### config.mk
export PLATFORM = asap7
export DESIGN_NAME = fdma_arbiter_flat
export DESIGN_NICKNAME = d
export VERILOG_FILES = /design/src/rtl/fdma_arbiter_pkg.sv /design/src/rtl/fdma_arbiter_if.sv /design/src/rtl/fdma_arbiter_dir.sv /design/src/rtl/fdma_arbiter.sv /design/src/flat_wrapper.sv
export SDC_FILE = /design/constraint.sdc
export NUM_CORES = 1
export LEC_CHECK = 0
export ABC_AREA = 1
export BUFFER_PORTS_ARGS = -buffer_cell BUFx4_ASAP7_75t_R
export CAP_MARGIN = 15
export CORE_AREA = 3 3 32.9 33.1
export CORNER = TC
export CTS_CLUSTER_DIAMETER = 20
export DETAILED_ROUTE_END_ITERATION = 8
export DIE_AREA = 0 0 35.9 36.1
export PLACE_DENSITY = 0.51
export SKIP_CTS_REPAIR_TIMING = 1
export SLEW_MARGIN = 20
export SYNTH_ARGS = -nofsm -noshare
export SYNTH_HDL_FRONTEND = slang
export SYNTH_SLANG_ARGS = --single-unit
### constraint.sdc
# times in ps, capacitances in fF
create_clock -name ui_clk -period 1160 [get_ports ui_clk]
set_input_delay 116 -clock ui_clk [delete_from_list [all_inputs] [get_ports ui_clk]]
set_output_delay 116 -clock ui_clk [all_outputs]
set_load 5 [all_outputs]
### src/rtl/fdma_arbiter_pkg.sv
// Shared types and default widths for the FDMA channel arbiter.
package fdma_arbiter_pkg;

  localparam int unsigned DEF_NCH     = 2;
  localparam int unsigned DEF_AW      = 32;
  localparam int unsigned DEF_DW      = 128;
  localparam int unsigned DEF_TIMEOUT = 65535;
  localparam int unsigned GNT_W       = 3;

  typedef enum logic {
    S_IDLE,
    S_BUSY
  } state_e;

endpackage

### src/rtl/fdma_arbiter_if.sv
// FDMA-engine side of the arbiter: one write and one read packet port.
interface fdma_arbiter_if
  import fdma_arbiter_pkg::*;
#(
  parameter int unsigned AW = DEF_AW,
  parameter int unsigned DW = DEF_DW
);

  logic          pkg_wr_areq;
  logic [AW-1:0] pkg_wr_addr;
  logic [AW-1:0] pkg_wr_size;
  logic [DW-1:0] pkg_wr_data;
  logic          pkg_wr_en;
  logic          pkg_wr_last;

  logic          pkg_rd_areq;
  logic [AW-1:0] pkg_rd_addr;
  logic [AW-1:0] pkg_rd_size;
  logic [DW-1:0] pkg_rd_data;
  logic          pkg_rd_en;
  logic          pkg_rd_last;

  // Arbiter side issues requests and write data
  modport master (
    output pkg_wr_areq, pkg_wr_addr, pkg_wr_size, pkg_wr_data,
    input  pkg_wr_en, pkg_wr_last,
    output pkg_rd_areq, pkg_rd_addr, pkg_rd_size,
    input  pkg_rd_data, pkg_rd_en, pkg_rd_last
  );

  modport slave (
    input  pkg_wr_areq, pkg_wr_addr, pkg_wr_size, pkg_wr_data,
    output pkg_wr_en, pkg_wr_last,
    input  pkg_rd_areq, pkg_rd_addr, pkg_rd_size,
    output pkg_rd_data, pkg_rd_en, pkg_rd_last
  );

endinterface

### src/rtl/fdma_arbiter_dir.sv
// One arbitration direction: pending latch, round-robin select, IDLE/BUSY FSM,
// grant watchdog and en/last demux towards the granted channel.
module fdma_arbiter_dir
  import fdma_arbiter_pkg::*;
#(
  parameter int unsigned NCH     = DEF_NCH,
  parameter int unsigned AW      = DEF_AW,
  parameter int unsigned TIMEOUT = DEF_TIMEOUT
) (
  input  logic              i_clk,
  input  logic              i_rst,
  input  logic [NCH-1:0]    i_ch_areq,
  input  logic [NCH*AW-1:0] i_ch_addr,
  input  logic [NCH*AW-1:0] i_ch_size,
  output logic [NCH-1:0]    o_ch_en,
  output logic [NCH-1:0]    o_ch_last,
  output logic              o_pkg_areq,
  output logic [AW-1:0]     o_pkg_addr,
  output logic [AW-1:0]     o_pkg_size,
  input  logic              i_pkg_en,
  input  logic              i_pkg_last,
  output logic              o_busy,
  output logic [GNT_W-1:0]  o_gnt_id,
  output logic              o_tmo_err
);

  localparam int unsigned CW = (TIMEOUT == 0) ? 1 : $clog2(TIMEOUT + 1);

  state_e           r_state;
  logic [NCH-1:0]   r_pend;
  logic [GNT_W-1:0] r_gnt;
  logic [GNT_W-1:0] r_rr;
  logic [CW-1:0]    r_cnt;
  logic             r_areq;
  logic [AW-1:0]    r_addr;
  logic [AW-1:0]    r_size;
  logic             r_tmo;

  logic             w_hit;
  logic [GNT_W-1:0] w_sel;
  int unsigned      w_idx;
  logic [NCH-1:0]   w_clr;
  logic [NCH-1:0]   w_pend_d;
  logic [NCH-1:0]   w_gnt_oh;
  logic [CW-1:0]    w_cnt_inc;
  logic             w_tmo;

  // First pending channel strictly after the last grant, wrapping around
  always_comb begin
    w_hit = 1'b0;
    w_sel = '0;
    w_idx = 0;
    for (int unsigned k = 0; k < NCH; k++) begin
      w_idx = (32'(r_rr) + k + 1) % NCH;
      if (!w_hit && (|(r_pend & (NCH'(1) << w_idx)))) begin
        w_hit = 1'b1;
        w_sel = GNT_W'(w_idx);
      end
    end
  end

  always_comb begin
    w_clr = '0;
    if (r_state == S_IDLE && w_hit) w_clr = NCH'(1) << w_sel;
    w_pend_d = (r_pend | i_ch_areq) & ~w_clr;
  end

  assign w_cnt_inc = (r_cnt == CW'(TIMEOUT)) ? r_cnt : r_cnt + CW'(1);
  assign w_tmo     = (TIMEOUT != 0) && (w_cnt_inc == CW'(TIMEOUT));

  always_ff @(posedge i_clk) begin
    if (i_rst) begin
      r_state <= S_IDLE;
      r_pend  <= '0;
      r_gnt   <= '0;
      r_rr    <= GNT_W'(NCH - 1);
      r_cnt   <= '0;
      r_areq  <= 1'b0;
      r_addr  <= '0;
      r_size  <= '0;
      r_tmo   <= 1'b0;
    end else begin
      r_pend <= w_pend_d;
      r_areq <= 1'b0;
      unique case (r_state)
        S_IDLE: begin
          if (w_hit) begin
            r_gnt   <= w_sel;
            r_rr    <= w_sel;
            r_addr  <= AW'(i_ch_addr >> (AW * w_sel));
            r_size  <= AW'(i_ch_size >> (AW * w_sel));
            r_areq  <= 1'b1;
            r_cnt   <= '0;
            r_state <= S_BUSY;
          end
        end
        S_BUSY: begin
          if (i_pkg_last) begin
            r_state <= S_IDLE;
          end else if (w_tmo) begin
            r_tmo   <= 1'b1;
            r_state <= S_IDLE;
          end else begin
            r_cnt <= w_cnt_inc;
          end
        end
      endcase
    end
  end

  assign o_busy     = (r_state == S_BUSY);
  assign w_gnt_oh   = NCH'(1) << r_gnt;
  assign o_ch_en    = (o_busy && i_pkg_en) ? w_gnt_oh : '0;
  assign o_ch_last  = (o_busy && i_pkg_last) ? w_gnt_oh : '0;
  assign o_pkg_areq = r_areq;
  assign o_pkg_addr = r_addr;
  assign o_pkg_size = r_size;
  assign o_gnt_id   = r_gnt;
  assign o_tmo_err  = r_tmo;

endmodule

### src/rtl/fdma_arbiter.sv
// Shares one FDMA master among NCH channel controllers; write and read are
// arbitered independently, this level only adds the data mux/broadcast.
module fdma_arbiter
  import fdma_arbiter_pkg::*;
#(
  parameter int unsigned NCH     = DEF_NCH,
  parameter int unsigned AW      = DEF_AW,
  parameter int unsigned DW      = DEF_DW,
  parameter int unsigned TIMEOUT = DEF_TIMEOUT
) (
  input  logic              ui_clk,
  input  logic              ui_rst,
  input  logic [NCH-1:0]    ch_wr_areq,
  input  logic [NCH*AW-1:0] ch_wr_addr,
  input  logic [NCH*AW-1:0] ch_wr_size,
  input  logic [NCH*DW-1:0] ch_wr_data,
  output logic [NCH-1:0]    ch_wr_en,
  output logic [NCH-1:0]    ch_wr_last,
  input  logic [NCH-1:0]    ch_rd_areq,
  input  logic [NCH*AW-1:0] ch_rd_addr,
  input  logic [NCH*AW-1:0] ch_rd_size,
  output logic [NCH-1:0]    ch_rd_en,
  output logic [NCH-1:0]    ch_rd_last,
  output logic [DW-1:0]     ch_rd_data,
  fdma_arbiter_if.master    fdma,
  output logic              wr_busy,
  output logic              rd_busy,
  output logic [GNT_W-1:0]  wr_gnt_id,
  output logic [GNT_W-1:0]  rd_gnt_id,
  output logic              wr_tmo_err,
  output logic              rd_tmo_err
);

  fdma_arbiter_dir #(
    .NCH     (NCH),
    .AW      (AW),
    .TIMEOUT (TIMEOUT)
  ) u_wr (
    .i_clk      (ui_clk),
    .i_rst      (ui_rst),
    .i_ch_areq  (ch_wr_areq),
    .i_ch_addr  (ch_wr_addr),
    .i_ch_size  (ch_wr_size),
    .o_ch_en    (ch_wr_en),
    .o_ch_last  (ch_wr_last),
    .o_pkg_areq (fdma.pkg_wr_areq),
    .o_pkg_addr (fdma.pkg_wr_addr),
    .o_pkg_size (fdma.pkg_wr_size),
    .i_pkg_en   (fdma.pkg_wr_en),
    .i_pkg_last (fdma.pkg_wr_last),
    .o_busy     (wr_busy),
    .o_gnt_id   (wr_gnt_id),
    .o_tmo_err  (wr_tmo_err)
  );

  fdma_arbiter_dir #(
    .NCH     (NCH),
    .AW      (AW),
    .TIMEOUT (TIMEOUT)
  ) u_rd (
    .i_clk      (ui_clk),
    .i_rst      (ui_rst),
    .i_ch_areq  (ch_rd_areq),
    .i_ch_addr  (ch_rd_addr),
    .i_ch_size  (ch_rd_size),
    .o_ch_en    (ch_rd_en),
    .o_ch_last  (ch_rd_last),
    .o_pkg_areq (fdma.pkg_rd_areq),
    .o_pkg_addr (fdma.pkg_rd_addr),
    .o_pkg_size (fdma.pkg_rd_size),
    .i_pkg_en   (fdma.pkg_rd_en),
    .i_pkg_last (fdma.pkg_rd_last),
    .o_busy     (rd_busy),
    .o_gnt_id   (rd_gnt_id),
    .o_tmo_err  (rd_tmo_err)
  );

  // Idle write port shows zero rather than whatever channel was last granted
  assign fdma.pkg_wr_data = wr_busy ? DW'(ch_wr_data >> (DW * wr_gnt_id)) : '0;
  assign ch_rd_data       = fdma.pkg_rd_data;

endmodule

### src/flat_wrapper.sv
// flat-port wrapper written by rule: the top's interface ports become plain ports
module fdma_arbiter_flat import fdma_arbiter_pkg::*;
#(
  parameter int unsigned NCH     = DEF_NCH,
  parameter int unsigned AW      = DEF_AW,
  parameter int unsigned DW      = DEF_DW,
  parameter int unsigned TIMEOUT = DEF_TIMEOUT
)
  (ui_clk, ui_rst, ch_wr_areq, ch_wr_addr, ch_wr_size, ch_wr_data, ch_wr_en, ch_wr_last, ch_rd_areq, ch_rd_addr, ch_rd_size, ch_rd_en, ch_rd_last, ch_rd_data, wr_busy, rd_busy, wr_gnt_id, rd_gnt_id, wr_tmo_err, rd_tmo_err, fdma_pkg_wr_areq, fdma_pkg_wr_addr, fdma_pkg_wr_size, fdma_pkg_wr_data, fdma_pkg_wr_en, fdma_pkg_wr_last, fdma_pkg_rd_areq, fdma_pkg_rd_addr, fdma_pkg_rd_size, fdma_pkg_rd_data, fdma_pkg_rd_en, fdma_pkg_rd_last);
  fdma_arbiter_if #(.AW(AW), .DW(DW)) fdma_i ();
  input  logic ui_clk;
  input  logic ui_rst;
  input  logic [NCH-1:0] ch_wr_areq;
  input  logic [NCH*AW-1:0] ch_wr_addr;
  input  logic [NCH*AW-1:0] ch_wr_size;
  input  logic [NCH*DW-1:0] ch_wr_data;
  output logic [NCH-1:0] ch_wr_en;
  output logic [NCH-1:0] ch_wr_last;
  input  logic [NCH-1:0] ch_rd_areq;
  input  logic [NCH*AW-1:0] ch_rd_addr;
  input  logic [NCH*AW-1:0] ch_rd_size;
  output logic [NCH-1:0] ch_rd_en;
  output logic [NCH-1:0] ch_rd_last;
  output logic [DW-1:0] ch_rd_data;
  output logic wr_busy;
  output logic rd_busy;
  output logic [GNT_W-1:0] wr_gnt_id;
  output logic [GNT_W-1:0] rd_gnt_id;
  output logic wr_tmo_err;
  output logic rd_tmo_err;
  output wire logic [$bits(fdma_i.pkg_wr_areq)-1:0] fdma_pkg_wr_areq;
  output wire logic [$bits(fdma_i.pkg_wr_addr)-1:0] fdma_pkg_wr_addr;
  output wire logic [$bits(fdma_i.pkg_wr_size)-1:0] fdma_pkg_wr_size;
  output wire logic [$bits(fdma_i.pkg_wr_data)-1:0] fdma_pkg_wr_data;
  input wire logic [$bits(fdma_i.pkg_wr_en)-1:0] fdma_pkg_wr_en;
  input wire logic [$bits(fdma_i.pkg_wr_last)-1:0] fdma_pkg_wr_last;
  output wire logic [$bits(fdma_i.pkg_rd_areq)-1:0] fdma_pkg_rd_areq;
  output wire logic [$bits(fdma_i.pkg_rd_addr)-1:0] fdma_pkg_rd_addr;
  output wire logic [$bits(fdma_i.pkg_rd_size)-1:0] fdma_pkg_rd_size;
  input wire logic [$bits(fdma_i.pkg_rd_data)-1:0] fdma_pkg_rd_data;
  input wire logic [$bits(fdma_i.pkg_rd_en)-1:0] fdma_pkg_rd_en;
  input wire logic [$bits(fdma_i.pkg_rd_last)-1:0] fdma_pkg_rd_last;
  assign fdma_pkg_wr_areq = fdma_i.pkg_wr_areq;
  assign fdma_pkg_wr_addr = fdma_i.pkg_wr_addr;
  assign fdma_pkg_wr_size = fdma_i.pkg_wr_size;
  assign fdma_pkg_wr_data = fdma_i.pkg_wr_data;
  assign fdma_i.pkg_wr_en = fdma_pkg_wr_en;
  assign fdma_i.pkg_wr_last = fdma_pkg_wr_last;
  assign fdma_pkg_rd_areq = fdma_i.pkg_rd_areq;
  assign fdma_pkg_rd_addr = fdma_i.pkg_rd_addr;
  assign fdma_pkg_rd_size = fdma_i.pkg_rd_size;
  assign fdma_i.pkg_rd_data = fdma_pkg_rd_data;
  assign fdma_i.pkg_rd_en = fdma_pkg_rd_en;
  assign fdma_i.pkg_rd_last = fdma_pkg_rd_last;
  fdma_arbiter #(.NCH(NCH), .AW(AW), .DW(DW), .TIMEOUT(TIMEOUT)) u_core (.ui_clk(ui_clk), .ui_rst(ui_rst), .ch_wr_areq(ch_wr_areq), .ch_wr_addr(ch_wr_addr), .ch_wr_size(ch_wr_size), .ch_wr_data(ch_wr_data), .ch_wr_en(ch_wr_en), .ch_wr_last(ch_wr_last), .ch_rd_areq(ch_rd_areq), .ch_rd_addr(ch_rd_addr), .ch_rd_size(ch_rd_size), .ch_rd_en(ch_rd_en), .ch_rd_last(ch_rd_last), .ch_rd_data(ch_rd_data), .fdma(fdma_i), .wr_busy(wr_busy), .rd_busy(rd_busy), .wr_gnt_id(wr_gnt_id), .rd_gnt_id(rd_gnt_id), .wr_tmo_err(wr_tmo_err), .rd_tmo_err(rd_tmo_err));
endmodule
==> run summary, run 1 <==
=================================================================================
Routed via count ...................................................       17,400
Effective utilization at floorplan .................................        20.6%
Maximum number of pins on one net before global-route repair .......          101
Synthesis Warnings .................................................            1
Most used flip-flop cell after synthesis ........................... DFFHQNx1_ASAP7_75t_R
Asr flop ratio synth ...............................................           0%
CP max stage cell .................................................. DFFHQNx3_ASAP7_75t_R
Seq cells post-synth ...............................................          174
Root buffer cell ................................................... BUFx8_ASAP7_75t_R
Average routed wire per standard cell ..............................      4.37 µm
Total global-route track usage .....................................        9.55%
Ratio of cells with drive above 1 in the final layout ..............        61.8%
Register-to-register setup slack ...................................       681 ps
Leftover overflow at the end of global routing .....................            0
Detailed-placement wirelength estimate .............................      9340 µm
TritonRoute pass-1 iters ...........................................            4
Total standard cell area after synthesis ...........................      183 µm²
Tightest Pin Transition ............................................       238 ps
# nets final .......................................................        2,842
Count of port buffers added during placement .......................          793
Run status ......................................................... finished clean
Filler cells .......................................................        4,081
Area growth from synthesis to layout ...............................        44.7%
Clock period minus final worst setup slack .........................       643 ps
Ant. Diodes ........................................................            0
Distinct cell type count after synthesis ...........................           29
Avg Synthesized Cell Area ..........................................    0.114 µm²
Number of remaining DRC errors .....................................            0
Final Routed Wirelength ............................................    10,800 µm
Element type at the critical path end ..............................  output port
Global-route wire length before repair .............................    13,800 µm
Portion of synthesized cell area occupied by the leading cell type .        27.8%
Die outline width ..................................................      35.9 µm
Smallest setup slack after layout ..................................       517 ps
Detailed router's first-iteration violation count ..................          269
Max-slew headroom at the worst pin .................................        25.7%
Share of synthesized area occupied by flip-flops and latches .......        27.8%
Classification of the worst-slack hold path ........................ flip-flop to flip-flop
Via count of the first global-routing pass .........................       16,100
Setup-failing EPs final ............................................            0
Post-route clock period utilization ................................        55.4%
Crit-path max cell delay ...........................................       111 ps
Final max-slew violation count .....................................            0
Die extent in y ....................................................      36.1 µm
Post-synth top area cell ........................................... DFFHQNx1_ASAP7_75t_R
Post-DR vias/cell ..................................................         7.02
Final worst clock skew .............................................      8.26 ps
PwrDens ............................................................  2950 nW/µm²
Final Hold Vio Count ...............................................            0
Gate count of the mapped netlist ...................................        1,607
Core Region ........................................................      887 µm²
Maximum achievable frequency .......................................     1560 MHz
RSZ-0062 raised after global routing ...............................           no
Critical-path cell list ............................................ INVx3 > BUFx3 > OA21x2 > BUFx4
Launch point of the worst path ..................................... u_core.u_wr.o_gnt_id[0]$_SDFFE_PP0P_
Total number of placement rows .....................................          110
GP Congestion ......................................................        0.637
Arrival time worst endpoint ........................................       527 ps
Count of max-cap constraint violations .............................            0
IO Count ...........................................................        1,054
Most instantiated cells after synthesis ............................ OA21x2_ASAP7_75t_R (360), BUFx2_ASAP7_75t_R (243), INVx1_ASAP7_75t_R (195)
Reg clk slew, reported paths .......................................        17 ps
Biggest area contributors in the synthesized netlist ............... DFFHQNx1_ASAP7_75t_R (28%), OA21x2_ASAP7_75t_R (20%), BUFx2_ASAP7_75t_R (9.7%)
Final standard cell count with taps included and fillers excluded ..        2,481
Most frequently used cell type in the post-synthesis netlist ....... OA21x2_ASAP7_75t_R
CTS sink cnt .......................................................          174
Post-route setup TNS ...............................................         0 ps
Type of element launching the critical path ........................    flip-flop
Number of H-tree levels ............................................            4
Crit Path Max Fanout ...............................................           69
Required time at the endpoint of the critical path .................      1044 ps
Clock latency on the worst-skew pair ...............................        86 ps
Number of CTS-inserted buffers .....................................           17
Launch instance of the worst register-to-register path ............. u_core.u_rd.r_pend[0]$_SDFF_PP0_
Number of placed instances, taps included ..........................        2,447
Worst-case vdd ir drop .............................................    0.00127 V
TritonCTS clock tree ...............................................         done
Worst slack at placement ...........................................       644 ps
Cell leakage power .................................................       277 nW
Number of buffers on the longest clock path ........................            2
DIE AREA ...........................................................     1300 µm²
Final ANT Viol Nets ................................................            0
Type of the setup path with the least slack ........................ flip-flop to output port
Startpoint of the worst hold path .................................. u_core.u_wr.o_tmo_err$_SDFFE_PP0P_
=================================================================================
-- where the power goes --
| part | switching [mW] | total [mW] | internal, mW | leakage (nW) |
|---|---|---|---|---|
| Clock | 0.0977 | 0.208 | 0.110 | 11.2 |
| Sequential | 0.00885 | 0.220 | 0.211 | 39.0 |
| Combinational | 0.176 | 0.350 | 0.174 | 227 |
-- cell families after synthesis --
kind of cell	share of synthesized area, %
AOI/OAI and AO/OA	38.1
other	0.0240
buffers and inverters	15.2
and+or+nand+nor	17.9
xor gates and xnor gates	0.966
DFF	27.8
-- sequential cells by signal (all words and copies together) (netlist names), 2 cells and up --
register and count:
u_core.u_wr.r_pend 2, u_core.u_wr.o_pkg_size 32, u_core.u_rd.r_cnt 16, u_core.u_rd.o_pkg_size 32, u_core.u_wr.r_cnt 16, u_core.u_rd.r_pend 2
u_core.u_wr.o_pkg_addr 32, u_core.u_rd.o_pkg_addr 32
-- layout by cell type (no fill, tap or decap), types with 5 or more instances in the layout --
| cell | synthesis | final |
|---|---|---|
| INVx1_ASAP7_75t_R | 195 | 191 |
| NAND2x1_ASAP7_75t_R | 41 | 41 |
| BUFx4_ASAP7_75t_R | 0 | 793 |
| NOR2x2_ASAP7_75t_R | 8 | 8 |
| AOI21x1_ASAP7_75t_R | 50 | 50 |
| NOR2x1_ASAP7_75t_R | 55 | 55 |
| XOR2x2_ASAP7_75t_R | 11 | 11 |
| OAI21x1_ASAP7_75t_R | 47 | 47 |
| BUFx6f_ASAP7_75t_R | 1 | 5 |
| OR2x2_ASAP7_75t_R | 10 | 10 |
| AO221x1_ASAP7_75t_R | 7 | 7 |
| AND2x2_ASAP7_75t_R | 96 | 96 |
| DFFHQNx1_ASAP7_75t_R | 174 | 173 |
| AND3x1_ASAP7_75t_R | 65 | 65 |
| AO21x1_ASAP7_75t_R | 86 | 86 |
| BUFx16f_ASAP7_75t_R | 0 | 20 |
| AO22x1_ASAP7_75t_R | 90 | 90 |
| BUFx3_ASAP7_75t_R | 2 | 11 |
| NAND2x2_ASAP7_75t_R | 15 | 15 |
| NAND3x1_ASAP7_75t_R | 27 | 27 |
| OA21x2_ASAP7_75t_R | 360 | 360 |
-- metrics by stage --
stage / utilization (%) / hold slack, ps / power (mW) / area, µm²
2_1_floorplan: - / 51.9 / 0.463 / 183
3_3_place_gp: 28.6 / 53.0 / 0.575 / 254
3_5_place_dp: 28.8 / 55.6 / 0.579 / 255
4_1_cts: 29.7 / 56.1 / 0.787 / 264
5_1_grt: 29.8 / 56.6 / 0.805 / 264
6_report: 29.8 / 54.5 / 0.778 / 264
-- cell type report --
type                    instances  area [µm²]  share of cell area [%]
inverters                     197        8.75                    3.31
clock buffers                  18        5.42                    2.05
repair buffers                813        83.9                    31.8
clock inverters                14        3.11                    1.18
flip-flops and latches        174        50.8                    19.2
tie cells                       4       0.175                  0.0662
multi-input cells             985         104                    39.4
well taps                     276        8.05                    3.05
-- critical path, delay by kind of cell (launching register included) --
family / cells / cell delay, ps
DFF: 1 / 111
AOI/OAI and AO/OA: 1 / 52
buffers and inverters: 3 / 192
-- final timing paths --
check | to | depth (start not counted)
worst min-delay path | u_core.u_wr.o_tmo_err$_SDFFE_PP0P_ | 1
worst max-delay path | fdma_pkg_wr_data[64] | 4
worst max register to register | u_core.u_rd.o_pkg_size[22]$_SDFFE_PP0P_ | 6
worst min register to register | u_core.u_wr.o_tmo_err$_SDFFE_PP0P_ | 1
-- layer usage --
layer  part of all wire [%]  routed length [µm]  GRT usage, %  up-vias
M1                        -                   -             -     6408
M2                       26                2830          13.7     8908
M3                       40                4330          16.6     1364
M4                       21                2260          10.2      618
M5                       12                1320          6.81      108
M6                      1.1                 114         0.997        8
M7                        0                   0             0        -
(Power assumes the default switching activity.)
==> run 2, diff against run 1 <==
- ABC_AREA: 1 -> 0
- CORE_AREA: 3 3 32.9 33.1 -> 3 3 33.4 33.6
- DIE_AREA: 0 0 35.9 36.1 -> 0 0 36.4 36.6
- PLACE_DENSITY: 0.51 -> 0.5
- clock period: 1160 -> 570 ps (I/O delays scaled with it)
==> run summary, run 2 <==
=================================================================================
Run status ......................................................... finished clean   unchanged
Most used flip-flop cell after synthesis ........................... DFFHQNx1_ASAP7_75t_R   unchanged
Average routed wire per standard cell ..............................      4.12 µm   was 4.37 µm
Die outline width ..................................................      36.4 µm   was 35.9 µm
Routed via count ...................................................       17,200   was 17,400
IO Count ...........................................................        1,054   unchanged
Element type at the critical path end ..............................    flip-flop   was output port
Arrival time worst endpoint ........................................       531 ps   was 527 ps
Fraction of the mapped netlist area in simple logic gates ..........        25.6%   was 17.9%
Root buffer cell ................................................... BUFx8_ASAP7_75t_R   unchanged
Most common cell after layout, fill and taps aside ................. BUFx4_ASAP7_75t_R   unchanged
Portion of synthesized cell area occupied by the leading cell type .        28.7%   was 27.8%
Max-slew headroom at the worst pin .................................        31.2%   was 25.7%
Share of synthesized area occupied by flip-flops and latches .......        28.7%   was 27.8%
Type of element launching the critical path ........................    flip-flop   unchanged
Maximum achievable frequency .......................................     2140 MHz
Avg Synthesized Cell Area ..........................................    0.112 µm²   was 0.114 µm²
Tightest Pin Transition ............................................       220 ps   was 238 ps
Xor and xnor area share after synthesis ............................       0.907%   was 0.966%
Post-route clock period utilization ................................        81.8%
Via count of the first global-routing pass .........................       15,600   was 16,100
DIE AREA ...........................................................     1330 µm²   was 1300 µm²
Maximum number of pins on one net before global-route repair .......          132   was 101
Cell Area, Placed ..................................................      249 µm²   was 255 µm²
PwrDens ............................................................  6090 nW/µm²   was 2950 nW/µm²
Post-synth top area cell ........................................... DFFHQNx1_ASAP7_75t_R   unchanged
Final ANT Viol Nets ................................................            0   unchanged
Most frequently used cell type in the post-synthesis netlist ....... AND2x2_ASAP7_75t_R   was OA21x2_ASAP7_75t_R
Number of remaining DRC errors .....................................            0   unchanged
GP Congestion ......................................................        0.603   was 0.637
Total standard cell area after synthesis ...........................      177 µm²   was 183 µm²
Count of port buffers added during placement .......................          793   unchanged
Required time at the endpoint of the critical path .................       635 ps   was 1044 ps
Die extent in y ....................................................      36.6 µm   was 36.1 µm
Sequential share of power ..........................................        28.5%   was 28.3%
Type of the setup path with the least slack ........................ flip-flop to flip-flop   was flip-flop to output port
Detailed-placement wirelength estimate .............................      8620 µm   was 9340 µm
Asr flop ratio synth ...............................................           0%   unchanged
Classification of the worst-slack hold path ........................ input port to flip-flop   was flip-flop to flip-flop
Clock latency on the worst-skew pair ...............................        89 ps   was 86 ps
Leftover overflow at the end of global routing .....................            0   unchanged
Fraction of the mapped netlist area in adder cells .................           0%   unchanged
Critical-path cell list ............................................ OR4x1 > OR4x1 > OR2x2 > AO21x1 > OR5x1 > OAI21x1 > AO21x2   was INVx3 > BUFx3 > OA21x2 > BUFx4
Final Hold Vio Count ...............................................            0   unchanged
Biggest area contributors in the synthesized netlist ............... DFFHQNx1_ASAP7_75t_R (29%), AND2x2_ASAP7_75t_R (18%), BUFx2_ASAP7_75t_R (10%)   was DFFHQNx1_ASAP7_75t_R (28%), OA21x2_ASAP7_75t_R (20%), BUFx2_ASAP7_75t_R (9.7%)
Ratio of cells with drive above 1 in the final layout ..............        63.9%   was 61.8%
Global-route track usage on M4 .....................................        9.66%   was 10.2%
Setup-failing EPs final ............................................            0   unchanged
Global-route wire length before repair .............................    13,000 µm   was 13,800 µm
Internal Power .....................................................      1.04 mW   was 0.496 mW
Total number of placement rows .....................................          112   was 110
Worst Path Buf+Inv .................................................            0   was 3
Reg clk slew, reported paths .......................................        15 ps   was 17 ps
Detailed router's first-iteration violation count ..................          379   was 269
Number of H-tree levels ............................................            4   unchanged
Worst-case vdd ir drop .............................................    0.00243 V   was 0.00127 V
Largest family of logic cells by synthesized area .................. compound AO/OA/AOI/OAI gates   unchanged
Layout Utilization .................................................        28.2%   was 29.8%
Compound-Gate Fraction of Synth Area ...............................        29.4%   was 38.1%
Worst hold-check slack .............................................      8.94 ps   was 54.5 ps
Post-route setup TNS ...............................................         0 ps   unchanged
Logic gate share of total power ....................................        43.7%   was 45.0%
Crit-path max cell delay ...........................................        76 ps   was 111 ps
Family with the most delay on the worst path ....................... simple AND/OR/NAND/NOR gates   was buffers and inverters
Number of buffers on the longest clock path ........................            2   unchanged
Clock network fraction of design power .............................        27.8%   was 26.7%
M2 usage ...........................................................        14.3%   was 13.7%
Seq cells post-synth ...............................................          174   unchanged
Synthesis Warnings .................................................            1   unchanged
Number of placed instances, taps included ..........................        2,414   was 2,447
CP max stage cell .................................................. OR4x1_ASAP7_75t_R   was DFFHQNx3_ASAP7_75t_R
Core Region ........................................................      918 µm²   was 887 µm²
Smallest setup slack after layout ..................................       104 ps   was 517 ps
Commonest cells after routing, fill and taps aside ................. BUFx4_ASAP7_75t_R (793), AND2x2_ASAP7_75t_R (367), AO21x1_ASAP7_75t_R (186)   was BUFx4_ASAP7_75t_R (793), OA21x2_ASAP7_75t_R (360), INVx1_ASAP7_75t_R (191)
Cell leakage power .................................................       266 nW   was 277 nW
Most instantiated cells after synthesis ............................ AND2x2_ASAP7_75t_R (367), BUFx2_ASAP7_75t_R (251), AO21x1_ASAP7_75t_R (188)   was OA21x2_ASAP7_75t_R (360), BUFx2_ASAP7_75t_R (243), INVx1_ASAP7_75t_R (195)
RSZ-0062 raised after global routing ...............................           no   unchanged
Final max-slew violation count .....................................            0   unchanged
Ant. Diodes ........................................................            0   unchanged
TritonCTS clock tree ...............................................         done   unchanged
Effective utilization at floorplan .................................        19.3%   was 20.6%
TritonRoute pass-1 iters ...........................................            4   unchanged
Total global-route track usage .....................................        8.57%   was 9.55%
Fin area ...........................................................      259 µm²   was 264 µm²
Gate count of the mapped netlist ...................................        1,577   was 1,607
Final standard cell count with taps included and fillers excluded ..        2,449   was 2,481
Worst slack at placement ...........................................       109 ps   was 644 ps
GR M3 Demand/Resource ..............................................        14.1%   was 16.6%
Crit Path Max Fanout ...............................................           14   was 69
# nets final .......................................................        2,806   was 2,842
Busiest layer in global routing ....................................           M2   was M3
Cell seen most often among critical-path stages .................... OR4x1_ASAP7_75t_R
Switching power share of the total .................................        34.0%   was 36.3%
Number of CTS-inserted buffers .....................................           17   unchanged
Total chip power ...................................................      1.58 mW   was 0.778 mW
Area growth from synthesis to layout ...............................        46.4%   was 44.7%
Post-DR vias/cell ..................................................         7.04   was 7.02
Count of max-cap constraint violations .............................            0   unchanged
CTS sink cnt .......................................................          174   unchanged
Final worst clock skew .............................................      14.0 ps   was 8.26 ps
Final Routed Wirelength ............................................    10,100 µm   was 10,800 µm
Net switching power ................................................     0.536 mW   was 0.282 mW
Distinct cell type count after synthesis ...........................           35   was 29
Clock period minus final worst setup slack .........................       466 ps
=================================================================================
[run 2: worst register-to-register path, stage by stage, from the launching register on]
cell and delay (ps):
DFFHQNx1_ASAP7_75t_R 70, OR4x1_ASAP7_75t_R 76, OR4x1_ASAP7_75t_R 74, OR2x2_ASAP7_75t_R 50, AO21x1_ASAP7_75t_R 29, OR5x1_ASAP7_75t_R 53, OAI21x1_ASAP7_75t_R 58, AO21x2_ASAP7_75t_R 40
[run 2: cell families (layout without fill, tap and decap cells)]
kind of cell / Yosys count / in the layout
buffers and inverters: 440 / 1028
other: 1 / 4
AND/OR/NAND/NOR: 509 / 509
flip-flops: 174 / 174
XOR/XNOR: 10 / 10
AO/OA/AOI/OAI: 443 / 443
[run 2: path summary, 6_finish.rpt]
kind | startpoint | end | slack, ps | depth (start not counted)
max | u_core.u_rd.r_cnt[1]$_SDFFE_PP0P_ | u_core.u_rd.r_cnt[7]$_SDFFE_PP0P_ | 104 | 7
min reg2reg | u_core.u_rd.r_rr[0]$_SDFFE_PP1P_ | u_core.u_rd.r_rr[0]$_SDFFE_PP1P_ | 51 | 1
max reg2reg | u_core.u_rd.r_cnt[1]$_SDFFE_PP0P_ | u_core.u_rd.r_cnt[7]$_SDFFE_PP0P_ | 104 | 7
min | ch_rd_areq[0] | u_core.u_rd.r_pend[0]$_SDFF_PP0_ | 9 | 3
[run 2: power groups by stage]
| stage | clock network (mW) | logic (mW) | registers, mW |
|---|---|---|---|
| after floorplan | 0 | 0.475 | 0.458 |
| after global placement | 0 | 0.693 | 0.462 |
| after detailed placement | 0 | 0.696 | 0.461 |
| after CTS | 0.448 | 0.698 | 0.450 |
| after global routing | 0.458 | 0.721 | 0.452 |
| final | 0.438 | 0.690 | 0.450 |
[run 2: layer usage]
layer	vias up	routed length, µm	part of all wire, %
M7	-	0	0
M6	10	115	1.1
M5	140	890	8.8
M4	522	2210	22
M3	1454	3830	38
M2	8771	3030	30
M1	6335	-	-
[run 2: cell type report]
type | count | area (µm²)
clock inverter | 10 | 2.46
clock buffer | 21 | 6.50
tie | 4 | 0.175
inverter | 182 | 8.05
multi-input combinational | 962 | 98.9
tap | 281 | 8.19
sequential | 174 | 50.8
fill | 4164 | 659
timing repair buffer | 815 | 83.8
==> run 3, diff against run 2 <==
- ABC_AREA: 0 -> 1
- CORE_AREA: 3 3 33.4 33.6 -> 3 3 32.9 33.1
- DIE_AREA: 0 0 36.4 36.6 -> 0 0 35.9 36.1
- PLACE_DENSITY: 0.5 -> 0.52
- clock period: 570 -> 405 ps (I/O delays scaled with it)
==> run summary, run 3 (same netlist as run 1, synthesis figures left out) <==
================================================================================
Maximum number of pins on one net before global-route repair ......          132   unchanged
Final Routed Wirelength ...........................................    10,400 µm   was 10,100 µm
Effective utilization at floorplan ................................        20.6%   was 19.3%
Detailed router's first-iteration violation count .................          249   was 379
# nets final ......................................................        3,088   was 2,806
RSZ-0062 raised after global routing ..............................          yes   was no
Endpoint of the lowest-slack register-to-register path ............ u_core.u_rd.r_cnt[5]$_SDFFE_PP0P_   was u_core.u_rd.r_cnt[7]$_SDFFE_PP0P_
Global-route wire length before repair ............................    13,200 µm   was 13,000 µm
Smallest setup slack after layout .................................     -3.45 ps   was 104 ps
Final standard cell count with taps included and fillers excluded .        2,727   was 2,449
TritonCTS clock tree ..............................................         done   unchanged
Worst hold-check slack ............................................      1.39 ps   was 8.94 ps
Detailed-placement wirelength estimate ............................      8790 µm   was 8620 µm
Classification of the worst-slack hold path ....................... input port to flip-flop   unchanged
Reg clk slew, reported paths ......................................        15 ps   about the same
Arrival time worst endpoint .......................................       368 ps   was 531 ps
Startpoint of the worst hold path ................................. fdma_pkg_wr_last   was ch_rd_areq[0]
PwrDens ...........................................................  8120 nW/µm²   was 6090 nW/µm²
WHS Endpoint ...................................................... u_core.u_wr.o_tmo_err$_SDFFE_PP0P_   was u_core.u_rd.r_pend[0]$_SDFF_PP0_
Total global-route track usage ....................................        8.96%   was 8.57%
Setup-failing EPs final ...........................................           10   was 0
Filler cells ......................................................        4,090   was 4,164
Number of buffers on the longest clock path .......................            2   unchanged
Area growth from synthesis to layout ..............................        56.3%   was 46.4%
Final max-slew violation count ....................................            0   unchanged
Busiest layer in global routing ...................................           M2   unchanged
Leftover overflow at the end of global routing ....................            0   unchanged
Crit-path max cell delay ..........................................        71 ps   was 76 ps
Number of H-tree levels ...........................................            4   unchanged
Cell Area, Placed .................................................      258 µm²   was 249 µm²
Element type at the critical path end .............................  output port   was flip-flop
Max-slew headroom at the worst pin ................................        32.4%   was 31.2%
Core Region .......................................................      887 µm²   was 918 µm²
Hold path depth ...................................................            3   unchanged
Wire length the detailed router placed on M2 ......................      3040 µm   was 3030 µm
Tightest Pin Transition ...........................................       216 ps   was 220 ps
Reg2Reg Depth .....................................................           13   was 7
Ratio of cells with drive above 1 in the final layout .............        65.6%   was 63.9%
Global-route track usage on M4 ....................................        9.46%   was 9.66%
Number of remaining DRC errors ....................................            0   unchanged
Root buffer cell .................................................. BUFx8_ASAP7_75t_R   unchanged
Type of the setup path with the least slack ....................... flip-flop to output port   was flip-flop to flip-flop
Crit Path Max Fanout ..............................................           75   was 14
Combined flip-flop and latch cell area ............................     50.8 µm²   about the same
Post-DR vias/cell .................................................         6.79   was 7.04
Maximum achievable frequency ......................................     2450 MHz
Via count of the first global-routing pass ........................       16,400   was 15,600
Clock period minus final worst setup slack ........................       408 ps
Routed via count ..................................................       18,500   was 17,200
CP max stage cell ................................................. DFFHQNx2_ASAP7_75t_R   was OR4x1_ASAP7_75t_R
Type of element launching the critical path .......................    flip-flop   unchanged
Cell seen most often among critical-path stages ................... OA21x2_ASAP7_75t_R   was OR4x1_ASAP7_75t_R
Ant. Diodes .......................................................            0   unchanged
GP Congestion .....................................................        0.600   was 0.603
Final Hold Vio Count ..............................................            0   unchanged
Critical-path cell list ........................................... INVx3 > BUFx10 > OA21x2 > OA21x2 > BUFx4   was OR4x1 > OR4x1 > OR2x2 > AO21x1 > OR5x1 > OAI21x1 > AO21x2
Post-route clock period utilization ...............................         101%
Number of CTS-inserted buffers ....................................           17   unchanged
Multi-input gate area .............................................      104 µm²   was 98.9 µm²
Count of max-cap constraint violations ............................            0   unchanged
Clock latency on the worst-skew pair ..............................        89 ps   about the same
Final worst clock skew ............................................      12.5 ps   was 14.0 ps
Commonest cells after routing, fill and taps aside ................ BUFx4_ASAP7_75t_R (790), OA21x2_ASAP7_75t_R (360), BUFx2_ASAP7_75t_R (199)   was BUFx4_ASAP7_75t_R (793), AND2x2_ASAP7_75t_R (367), AO21x1_ASAP7_75t_R (186)
Worst-case vdd ir drop ............................................    0.00357 V   was 0.00243 V
IO Count ..........................................................        1,054   unchanged
Most common cell after layout, fill and taps aside ................ BUFx4_ASAP7_75t_R   unchanged
GR M3 Demand/Resource .............................................        14.0%   was 14.1%
Die outline width .................................................      35.9 µm   was 36.4 µm
CTS sink cnt ......................................................          174   unchanged
Total chip power ..................................................      2.32 mW   was 1.58 mW
Average routed wire per standard cell .............................      3.81 µm   was 4.12 µm
Failing checks .................................................... setup timing
Fin area ..........................................................      285 µm²   was 259 µm²
M3 WL post-DR .....................................................      3870 µm   was 3830 µm
Count of port buffers added during placement ......................          793   unchanged
Wire length on M4 .................................................      2040 µm   was 2210 µm
DIE AREA ..........................................................     1300 µm²   was 1330 µm²
Cell leakage power ................................................       307 nW   was 266 nW
Number of placed instances, taps included .........................        2,478   was 2,414
Total number of placement rows ....................................          110   was 112
Required time at the endpoint of the critical path ................       365 ps   was 635 ps
Register-to-register setup slack ..................................        17 ps   was 104 ps
TritonRoute pass-1 iters ..........................................            4   unchanged
Run status ........................................................ complete, but fails checks   was finished clean
M2 usage ..........................................................        14.2%   was 14.3%
Final ANT Viol Nets ...............................................            0   unchanged
Launch instance of the worst register-to-register path ............ u_core.u_rd.r_cnt[12]$_SDFFE_PP0P_   was u_core.u_rd.r_cnt[1]$_SDFFE_PP0P_
Die extent in y ...................................................      36.1 µm   was 36.6 µm
================================================================================
-- run 3: worst max-delay path: cells and delay by family (launching register included) --
kind / cells / cell delay [ps]
compound gates: 2 / 67
flops: 1 / 71
buf+inv: 3 / 75
-- run 3: cell type report --
class | instances | share of cell area [%]
Clock inverter | 13 | 1.16
Clock buffer | 19 | 2.04
Tie cell | 4 | 0.0613
Multi-Input combinational cell | 985 | 36.5
Tap cell | 276 | 2.82
Timing Repair Buffer | 1059 | 36.6
Sequential cell | 174 | 17.8
Inverter | 197 | 3.08
-- run 3: worst max-delay path by stage --
stage / slack [ps] / startpoint / cells past startpoint / end
floorplan: 9 / u_core.u_rd.r_cnt[1]$_SDFFE_PP0P_ / 13 / u_core.u_rd.r_cnt[0]$_SDFFE_PP0P_
global placement: 22 / u_core.u_wr.r_cnt[1]$_SDFFE_PP0P_ / 12 / u_core.u_wr.r_cnt[4]$_SDFFE_PP0P_
detailed placement: 21 / u_core.u_wr.r_cnt[1]$_SDFFE_PP0P_ / 12 / u_core.u_wr.r_cnt[4]$_SDFFE_PP0P_
CTS: -14 / u_core.u_wr.o_gnt_id[0]$_SDFFE_PP0P_ / 4 / fdma_pkg_wr_data[90]
global route: -0.2 / u_core.u_wr.o_busy$_SDFF_PP0_ / 5 / fdma_pkg_wr_data[32]
finish: -3 / u_core.u_wr.o_busy$_SDFF_PP0_ / 5 / fdma_pkg_wr_data[24]
-- run 3: layer usage --
metal	vias to the layer above	share of wire (%)
M4	611	20
M7	-	0.0096
M6	14	0.98
M3	1437	37
M1	6900	-
M5	76	13
M2	9467	29
-- run 3: through the flow --
step / setup TNS, ps / worst slack [ps] / util, %
2_1_floorplan: 0 / 9.16 / -
3_3_place_gp: 0 / 22.1 / 29.1
3_5_place_dp: 0 / 21.4 / 29.1
4_1_cts: -478 / -13.5 / 30.1
5_1_grt: -0.191 / -0.191 / 32.2
6_report: -14.5 / -3.45 / 32.2
-- run 3: power by group --
part	leakage [nW]	internal, mW	switching, mW
registers	39.1	0.605	0.0230
logic	256	0.558	0.522
clock network	11.7	0.337	0.272
